==> src/rtl/riscv_div_issue_ctrl_pkg.sv <==
// Shared definitions for the divider issue controller.
// State encoding and RV32M divide opcode masks.
package riscv_div_issue_ctrl_pkg;

  typedef enum logic [1:0] {
    S_IDLE = 2'd0,
    S_BUSY = 2'd1,
    S_KILL = 2'd2,
    S_WB   = 2'd3
  } state_e;

  localparam logic [31:0] INST_DIV_MASK = 32'hFE00_707F;
  localparam logic [31:0] INST_DIV      = 32'h0200_4033;
  localparam logic [31:0] INST_DIVU     = 32'h0200_5033;
  localparam logic [31:0] INST_REM      = 32'h0200_6033;
  localparam logic [31:0] INST_REMU     = 32'h0200_7033;

  function automatic logic is_div_op(input logic [31:0] insn);
    logic [31:0] m;
    m = insn & INST_DIV_MASK;
    return (m == INST_DIV) || (m == INST_DIVU) ||
           (m == INST_REM) || (m == INST_REMU);
  endfunction

endpackage

==> src/rtl/riscv_div_issue_ctrl.sv <==
// Divider issue controller: launches one divide op, tracks its rd,
// returns the result on a valid/ready writeback port, handles flush/hang.
module riscv_div_issue_ctrl
  import riscv_div_issue_ctrl_pkg::*;
#(
  parameter int TIMEOUT_CYCLES = 48,
  parameter int TIMER_W        = 6
) (
  input  logic        clk,
  input  logic        rst_n,
  input  logic        issue_valid,
  output logic        issue_ready,
  input  logic [31:0] issue_opcode,
  input  logic [31:0] issue_pc,
  input  logic [4:0]  issue_rd,
  input  logic [4:0]  issue_ra,
  input  logic [4:0]  issue_rb,
  input  logic [31:0] issue_a,
  input  logic [31:0] issue_b,
  input  logic        flush,
  output logic        div_op_valid,
  output logic [31:0] div_op_code,
  output logic [31:0] div_op_pc,
  output logic        div_op_invalid,
  output logic [4:0]  div_op_rd,
  output logic [4:0]  div_op_ra,
  output logic [4:0]  div_op_rb,
  output logic [31:0] div_op_a,
  output logic [31:0] div_op_b,
  input  logic        div_res_valid,
  input  logic [31:0] div_res_out,
  output logic        wb_valid,
  input  logic        wb_ready,
  output logic [4:0]  wb_rd,
  output logic [31:0] wb_value,
  output logic [31:0] wb_pc,
  input  logic [4:0]  chk_ra,
  input  logic [4:0]  chk_rb,
  output logic        hazard,
  output logic        busy,
  output logic        err_timeout
);

  localparam logic [TIMER_W-1:0] TMO = TIMER_W'(TIMEOUT_CYCLES);

  state_e             state_q, state_d;
  logic [TIMER_W-1:0] timer_q, timer_d;
  logic               err_q, err_d;
  logic               op_valid_q, op_valid_d;
  logic [31:0]        op_code_q, op_code_d;
  logic [31:0]        op_pc_q, op_pc_d;
  logic [4:0]         op_rd_q, op_rd_d;
  logic [4:0]         op_ra_q, op_ra_d;
  logic [4:0]         op_rb_q, op_rb_d;
  logic [31:0]        op_a_q, op_a_d;
  logic [31:0]        op_b_q, op_b_d;
  logic [4:0]         wb_rd_q, wb_rd_d;
  logic [31:0]        wb_value_q, wb_value_d;
  logic [31:0]        wb_pc_q, wb_pc_d;
  logic               ready;
  logic               accept;
  logic               tmo_hit;
  logic               live;

  assign ready   = (state_q == S_IDLE) |
                   ((state_q == S_WB) & wb_ready & ~flush);
  assign accept  = issue_valid & ready & ~flush;
  assign tmo_hit = (timer_q == TMO);
  assign live    = (state_q == S_BUSY) | (state_q == S_WB);

  // Next-state, watchdog and capture logic.
  always_comb begin
    state_d    = state_q;
    timer_d    = timer_q;
    err_d      = err_q;
    op_valid_d = 1'b0;
    op_code_d  = op_code_q;
    op_pc_d    = op_pc_q;
    op_rd_d    = op_rd_q;
    op_ra_d    = op_ra_q;
    op_rb_d    = op_rb_q;
    op_a_d     = op_a_q;
    op_b_d     = op_b_q;
    wb_rd_d    = wb_rd_q;
    wb_value_d = wb_value_q;
    wb_pc_d    = wb_pc_q;
    unique case (state_q)
      S_IDLE: ;
      S_BUSY: begin
        timer_d = timer_q + 1'b1;
        if (tmo_hit) begin
          state_d = S_IDLE;
          err_d   = 1'b1;
        end else if (flush) begin
          state_d = div_res_valid ? S_IDLE : S_KILL;
        end else if (div_res_valid) begin
          if (op_rd_q == 5'd0) begin
            state_d = S_IDLE;
          end else begin
            state_d    = S_WB;
            wb_rd_d    = op_rd_q;
            wb_pc_d    = op_pc_q;
            wb_value_d = div_res_out;
          end
        end
      end
      S_KILL: begin
        timer_d = timer_q + 1'b1;
        if (tmo_hit) begin
          state_d = S_IDLE;
          err_d   = 1'b1;
        end else if (div_res_valid) begin
          state_d = S_IDLE;
        end
      end
      S_WB: begin
        if (flush) begin
          state_d = S_IDLE;
        end else if (wb_ready) begin
          state_d = S_IDLE;
        end
      end
      default: state_d = S_IDLE;
    endcase
    if (accept) begin
      state_d    = S_BUSY;
      timer_d    = '0;
      op_valid_d = 1'b1;
      op_code_d  = issue_opcode;
      op_pc_d    = issue_pc;
      op_rd_d    = issue_rd;
      op_ra_d    = issue_ra;
      op_rb_d    = issue_rb;
      op_a_d     = issue_a;
      op_b_d     = issue_b;
    end
  end

  // State and data registers with synchronous reset.
  always_ff @(posedge clk) begin
    if (rst_n) begin
      state_q    <= S_IDLE;
      timer_q    <= '0;
      err_q      <= 1'b0;
      op_valid_q <= 1'b0;
      op_code_q  <= '0;
      op_pc_q    <= '0;
      op_rd_q    <= '0;
      op_ra_q    <= '0;
      op_rb_q    <= '0;
      op_a_q     <= '0;
      op_b_q     <= '0;
      wb_rd_q    <= '0;
      wb_value_q <= '0;
      wb_pc_q    <= '0;
    end else begin
      state_q    <= state_d;
      timer_q    <= timer_d;
      err_q      <= err_d;
      op_valid_q <= op_valid_d;
      op_code_q  <= op_code_d;
      op_pc_q    <= op_pc_d;
      op_rd_q    <= op_rd_d;
      op_ra_q    <= op_ra_d;
      op_rb_q    <= op_rb_d;
      op_a_q     <= op_a_d;
      op_b_q     <= op_b_d;
      wb_rd_q    <= wb_rd_d;
      wb_value_q <= wb_value_d;
      wb_pc_q    <= wb_pc_d;
    end
  end

  assign issue_ready    = ready;
  assign div_op_valid   = op_valid_q;
  assign div_op_code    = op_code_q;
  assign div_op_pc      = op_pc_q;
  assign div_op_invalid = 1'b0;
  assign div_op_rd      = op_rd_q;
  assign div_op_ra      = op_ra_q;
  assign div_op_rb      = op_rb_q;
  assign div_op_a       = op_a_q;
  assign div_op_b       = op_b_q;
  assign wb_valid       = (state_q == S_WB);
  assign wb_rd          = wb_rd_q;
  assign wb_value       = wb_value_q;
  assign wb_pc          = wb_pc_q;
  assign busy           = (state_q != S_IDLE);
  assign err_timeout    = err_q;
  assign hazard         = live & (op_rd_q != 5'd0) &
                          ((op_rd_q == chk_ra) | (op_rd_q == chk_rb));

endmodule

==> config.mk <==
export PLATFORM = asap7
export DESIGN_NAME = riscv_div_issue_ctrl
export DESIGN_NICKNAME = d
export VERILOG_FILES = /design/src/rtl/riscv_div_issue_ctrl_pkg.sv /design/src/rtl/riscv_div_issue_ctrl.sv
export SDC_FILE = /design/constraint.sdc
export NUM_CORES = 1
export LEC_CHECK = 0
export ABC_AREA = 1
export BUFFER_PORTS_ARGS = -buffer_cell BUFx2_ASAP7_75t_R
export CORE_UTILIZATION = 45
export CORNER = TC
export CTS_CLUSTER_SIZE = 14
export DETAILED_ROUTE_END_ITERATION = 6
export PLACE_DENSITY = 0.82
export SLEW_MARGIN = 10
export SYNTH_ARGS = -nofsm -noshare
export SYNTH_HDL_FRONTEND = slang
export SYNTH_SLANG_ARGS = --single-unit
export TNS_END_PERCENT = 5
==> constraint.sdc <==
# times in ps, capacitances in fF
create_clock -name clk -period 285 [get_ports clk]
set_clock_uncertainty 15 [all_clocks]
set_input_delay 28.5 -clock clk [delete_from_list [all_inputs] [get_ports clk]]
set_output_delay 28.5 -clock clk [all_outputs]
set_load 3 [all_outputs]
==> flow_metrics.env, run 1 <==
export IMPL_mostFrequentLayoutCell="BUFx2"
export IMPL_slew_viol_final=0
export IMPL_dp_cells=1632
export IMPL_drt_iter0_markers=222
export IMPL_cp_end_kind="primary output"
export IMPL_final_cells=2447
export IMPL_avgSynthCellArea_um2=0.131
export IMPL_async_flop_share=0
export IMPL_p_total_mw=2.35
export IMPL_row_count=65
export IMPL_area_growth_pct=69.1
export IMPL_path_cells="BUFx3 -> XOR2x2 -> AND4x1 -> NAND2x1 -> AOI21x1 -> BUFx3"
export IMPL_regArea_um2=64.7
export IMPL_clock_sinks=222
export IMPL_synth_cells=1099
export IMPL_busiest_layer="M3"
export IMPL_fin_crit_sh=1.21
export IMPL_grt_ovfl_total=0
export IMPL_fillCellCount=1053
export IMPL_htreeDepth=1
export IMPL_dieWidth_um=19.9
export IMPL_p_per_area_nw_per_um2=9670
export IMPL_failed_checks="hold timing, setup timing"
export IMPL_clock_path_buffers=3
export IMPL_grt_max_degree=60
export IMPL_holdWs_ps=-23.0
export IMPL_cts_made_buffers=26
export IMPL_ys_seq_area_frac=0.450
export IMPL_use_m2=0.240
export IMPL_worst_slack_ps=-59.6
export IMPL_cap_viol_max_count=0
export IMPL_crit_buf_inv=2
export IMPL_hpwlAfterDp_mm=2.69
export IMPL_crit_path_start_kind="flip-flop"
export IMPL_ir_worst_vdd_mv=4.55
export IMPL_ys_ff_latch=222
export IMPL_synth_ff_type="DFFHQNx1"
export IMPL_num_vias=15900
export IMPL_worst_pin_slew_ps=172
export IMPL_root_buffer="BUFx4"
export IMPL_p_leak_nw=226
export IMPL_post_route_util=0.777
export IMPL_die_area_um2=395
export IMPL_die_h_um=19.9
export IMPL_first_pass_iters=6
export IMPL_fmax_ghz=2.90
export IMPL_dpl_worst_slack_ps=2.31
export IMPL_io_buffers=408
export IMPL_cts_tree="done"
export IMPL_slowest_stage="DFFHQNx1"
export IMPL_grt_pass1_wl_mm=6.41
export IMPL_antenna_cells=0
export IMPL_cp_top_family="flip-flops"
export IMPL_hold_class="input pin to flip-flop"
export IMPL_pin_count=410
export IMPL_layout_drive_gt1_share=0.566
export IMPL_syn_nets=1290
export IMPL_drc=0
export IMPL_viasPerCell=6.48
export IMPL_ant_nets=0
export IMPL_grt_use_m3=0.274
export IMPL_gp_congestion=0.588
export IMPL_worstPathMaxFanout=3
export IMPL_final_cell_mix="BUFx2 (1162), INVx1 (371), DFFHQNx1 (221)"
export IMPL_rsz0062_at_grt="true"
export IMPL_yosys_warnings=1
export IMPL_slowest_delay_ps=59
export IMPL_wire_per_inst_um=2.38
export IMPL_slew_headroom=0.463
export IMPL_cp_data_required_time_ps=242
export IMPL_core_um2=313
export IMPL_finalHoldViolations=57
export IMPL_cp_data_arrival_time_ps=301
export IMPL_clkTransAtPathRegs_ps=16
export IMPL_worstSkewPairLatency_ps=101
export IMPL_m4_usage=0.0502
export IMPL_yosysUniqueCellTypes=23
export IMPL_setup_viol=144
export IMPL_multi_input_area_um2=56.9
export IMPL_path_common_cell="BUFx3"
export IMPL_setup_worst_path_class="flip-flop to primary output"
export IMPL_start_util=0.460
export IMPL_period_minus_slack_ps=345
export IMPL_status="complete, but fails checks"
export IMPL_synthesis_area_um2=144
export IMPL_final_nets=2492
export IMPL_routed_wl_mm=5.82
export IMPL_grt_pass1_vias=12900
export IMPL_track_usage=0.127
per-stage QoR:
step                      setup TNS, ps  area (µm²)
after floorplan                   -2516         145
after global placement                0         179
after detailed placement              0         179
after CTS                         -69.9         211
after global routing              -2445         243
final                             -1002         243
where the power goes:
part	leakage [nW]	internal [mW]	switching (mW)	total, mW
clock	8.00	0.394	0.335	0.729
combinational	169	0.289	0.315	0.605
sequential	49.1	0.982	0.0352	1.02
metal layers:
layer / wire, µm / part of all wire
M7: 0 / 0
M6: 0 / 0
M5: 545 / 0.094
M4: 721 / 0.12
M3: 3020 / 0.52
M2: 1540 / 0.26
what timing repair did:
item                       4_1_cts  5_1_grt
cloned                           0        6
gates resized for setup          4       28
hold endpoints to repair       193      188
pin swaps                        0        6
setup endpoints to repair        3      157
hold buffers                   339      409
setup buffers                    8        9
state kept, by name (all words and copies together), names as in the netlist:
signal,cells
div_op_rd,5
div_op_valid,1
div_op_pc,32
wb_rd,5
div_op_code,32
div_op_rb,5
div_op_ra,5
err_timeout,1
timer_q,6
state_q,2
div_op_a,32
wb_pc,32
wb_value,32
div_op_b,32
worst register-to-register path: stages (launching register included):
cell      delay (ps)
DFFHQNx2          71
BUFx6f            24
NOR2x2            12
NAND2x2           15
OAI21x1           16
AOI21x1           31
BUFx6f            29
INVx8             10
BUFx6f            29
BUFx12f           18
OAI22x1           19
cells by family (layout without fill, tap and decap cells):
logic type,Yosys count,count (layout),share of synthesized area
and+or+nand+nor,114,114,0.107
buffers and inverters,447,1665,0.155
DFF,222,222,0.450
AOI/OAI and AO/OA,304,304,0.275
xor gates and xnor gates,11,11,0.0123
other,1,1,0.000304
area by class of cell:
type | count | share of cell area
multi-input combinational | 429 | 0.234
inverter | 378 | 0.0691
tap | 130 | 0.0156
timing repair buffer | 1241 | 0.389
tie | 1 | 0.000180
timing repair inverter | 2 | 0.000480
sequential | 222 | 0.266
clock buffer | 44 | 0.0254
Yosys cell counts, types with 3 or more instances:
cell      number  area, µm²
INVx1        376       16.4
DFFHQNx1     222       64.7
OAI22x1      143       20.8
OAI21x1       81       9.45
AOI21x1       79       9.21
NAND3x1       71       11.4
BUFx2         58       4.23
NAND2x1       17       1.49
NOR2x1        11      0.962
XOR2x2         9       1.44
BUFx6f         8       1.17
AND3x1         5      0.437
AND2x2         3      0.262
BUFx3          3      0.262
final timing paths:
check	startpoint	endpoint	slack (ps)	cells past startpoint
worst max register to register	state_q[0]	div_op_code[2]	-21	10
worst max-delay path	div_op_rd[1]	hazard	-60	6
worst min register to register	div_op_pc[29]	div_op_pc[29]	37	1
worst min-delay path	div_res_out[27]	wb_value[27]	-23	5
No activity file was read; power rests on OpenSTA's default activity.
==> inputs of run 2 (changes only) <==
CTS_BUF_LIST = BUFx16f_ASAP7_75t_R   (was not set)
PLACE_DENSITY = 0.79   (was 0.82)
RECOVER_POWER = 100   (was not set)
clock period = 370 ps   (was 285 ps; I/O delays follow)
==> run 2 against run 1 <==
- first-iteration DRC count up 3.6%
- critical endpoint is now div_op_a[1]
- final area down 14%
- critical path type is now flip-flop to flip-flop
- sequential power is 23% lower
- die area unchanged
- the run now ends clean
- worst setup slack better by 76 ps
- count of clock-buffer cells in the layout down 25
- clock power down 16%
- sequential cell count unchanged
- wire length fell by 30%
- critical path depth unchanged
- final cell count decreased by 19%
- combinational power decreased by 42%
==> flow_metrics.env, run 2 (synthesized netlist as in run 1, its figures left out) <==
export IMPL_worst_pin_slew_ps=258
export IMPL_cap_viol_max_count=0
export IMPL_worstHoldEndpoint="wb_value[18]"
export IMPL_die_area_um2=395
export IMPL_cp_data_arrival_time_ps=392
export IMPL_worstPathMaxFanout=59
export IMPL_num_vias=12500
export IMPL_cts_made_buffers=19
export IMPL_timing_setup_tns_ps=0
export IMPL_routed_wl_mm=4.09
export IMPL_slowest_stage="DFFHQNx1"
export IMPL_r2r_start="state_q[1]"
export IMPL_clock_sinks=222
export IMPL_core_um2=313
export IMPL_die_h_um=19.9
export IMPL_final_nets=2045
export IMPL_clkTransAtPathRegs_ps=13
export IMPL_ant_nets=0
export IMPL_gp_congestion=0.591
export IMPL_holdWs_ps=0.986
export IMPL_hpwlAfterDp_mm=2.58
export IMPL_htreeDepth=1
export IMPL_regArea_um2=64.7
export IMPL_io_buffers=408
export IMPL_cts_tree="done"
export IMPL_layout_drive_gt1_share=0.454
export IMPL_hold_class="input pin to flip-flop"
export IMPL_worstSkewPairLatency_ps=68
export IMPL_root_buffer="BUFx16f"
export IMPL_grt_max_degree=71
export IMPL_status="finished, final reports clean"
export IMPL_grt_pass1_wl_mm=6.10
export IMPL_viasPerCell=6.31
export IMPL_finalHoldViolations=0
export IMPL_start_util=0.460
export IMPL_ir_worst_vdd_mv=3.44
export IMPL_grt_pass1_vias=12200
export IMPL_drc=0
export IMPL_r2r_setup_slack_ps=17
export IMPL_row_count=65
export IMPL_wire_per_inst_um=2.06
export IMPL_whs_path_depth=4
export IMPL_grt_ovfl_total=0
export IMPL_period_minus_slack_ps=353
export IMPL_pin_count=410
export IMPL_clock_path_buffers=3
export IMPL_p_per_area_nw_per_um2=8400
export IMPL_dieWidth_um=19.9
export IMPL_slowest_delay_ps=75
export IMPL_fmax_ghz=2.83
export IMPL_mostFrequentLayoutCell="BUFx2"
export IMPL_rr_worst_depth=6
export IMPL_area_growth_pct=45.0
export IMPL_p_total_mw=1.75
export IMPL_final_cell_mix="BUFx2 (776), INVx1 (376), DFFHQNx1 (222)"
export IMPL_hold_start="div_res_out[18]"
export IMPL_crit_path_start_kind="flip-flop"
export IMPL_setup_worst_path_class="flip-flop to flip-flop"
export IMPL_setup_viol=0
export IMPL_drt_iter0_markers=230
export IMPL_slew_headroom=0.192
export IMPL_first_pass_iters=4
export IMPL_track_usage=0.120
export IMPL_rr_endpoint="div_op_a[1]"
export IMPL_rsz0062_at_grt="false"
export IMPL_fillCellCount=1279
export IMPL_fin_crit_sh=0.955
export IMPL_p_leak_nw=189
export IMPL_slew_viol_final=0
export IMPL_cp_end_kind="flip-flop"
export IMPL_cts_resized=0
export IMPL_cp_data_required_time_ps=409
export IMPL_antenna_cells=0
export IMPL_path_cells="AND2x2 -> INVx1 -> AOI21x1 -> NAND2x1 -> BUFx24 -> OAI22x1"
export IMPL_multi_input_area_um2=56.7
-- run 2: cell types whose count changed in the layout (fill, tap and decap cells not counted), moves of 4 or more --
cell,delta
BUFx12f,-4
BUFx16f,+19
BUFx2,-386
BUFx3,-39
BUFx4,-4
BUFx4f,-5
BUFx6f,-23
BUFx8,-23
INVx1,+5
INVx2,-4
-- run 2: area by class of cell --
cell class | count | area share
Tap cell | 130 | 0.0182
Timing Repair Buffer | 803 | 0.290
Clock inverter | 1 | 0.000280
Clock buffer | 19 | 0.0292
Multi-Input combinational cell | 429 | 0.272
Inverter | 378 | 0.0798
Sequential cell | 222 | 0.310
Tie cell | 1 | 0.000210
-- run 2: routing by layer --
layer  vias up  track usage  wire, µm
M6           0            0         0
M2        6451        0.242      1300
M1        4885            -         -
M5           0       0.0408       272
M3         905        0.253      2000
M7           -            0         0
M4         269       0.0494       514
-- run 2: worst max-delay path: cells and delay by family, from the launching register on --
kind,cells,cell delay (ps)
buffers and inverters,2,69
AND/OR/NAND/NOR,2,76
flip-flops,1,75
AO/OA/AOI/OAI,2,55
-- run 2: how the worst max path moves through the flow --
stage,startpoint,to,cells after the start
after floorplan,state_q[0],div_op_a[0],8
after global placement,state_q[0],wb_pc[3],7
after detailed placement,state_q[0],wb_pc[3],7
after CTS,div_op_rd[3],hazard,6
after global routing,state_q[1],div_op_code[28],7
final,state_q[1],div_op_a[1],6
-- run 2: through the flow --
stage	area, µm²	utilization	std cells	setup WS [ps]
CTS	206	0.659	1946	38.0
floorplan	144	-	1099	57.4
detailed placement	176	0.564	1601	58.5
global placement	176	0.564	1601	60.1
global route	209	0.667	1983	15.3
finish	209	0.667	1983	16.8
-- run 2: where the power goes --
part	leakage, nW	internal (mW)	total (mW)	switching [mW]
Sequential	49.1	0.762	0.787	0.0256
Combinational	130	0.150	0.351	0.200
Clock	9.77	0.353	0.613	0.260
-- run 2: timing repair --
item	4_1_cts	5_1_grt
setup buffers	0	0
setup endpoints to repair	0	0
hold buffers	325	37
hold endpoints to repair	178	22
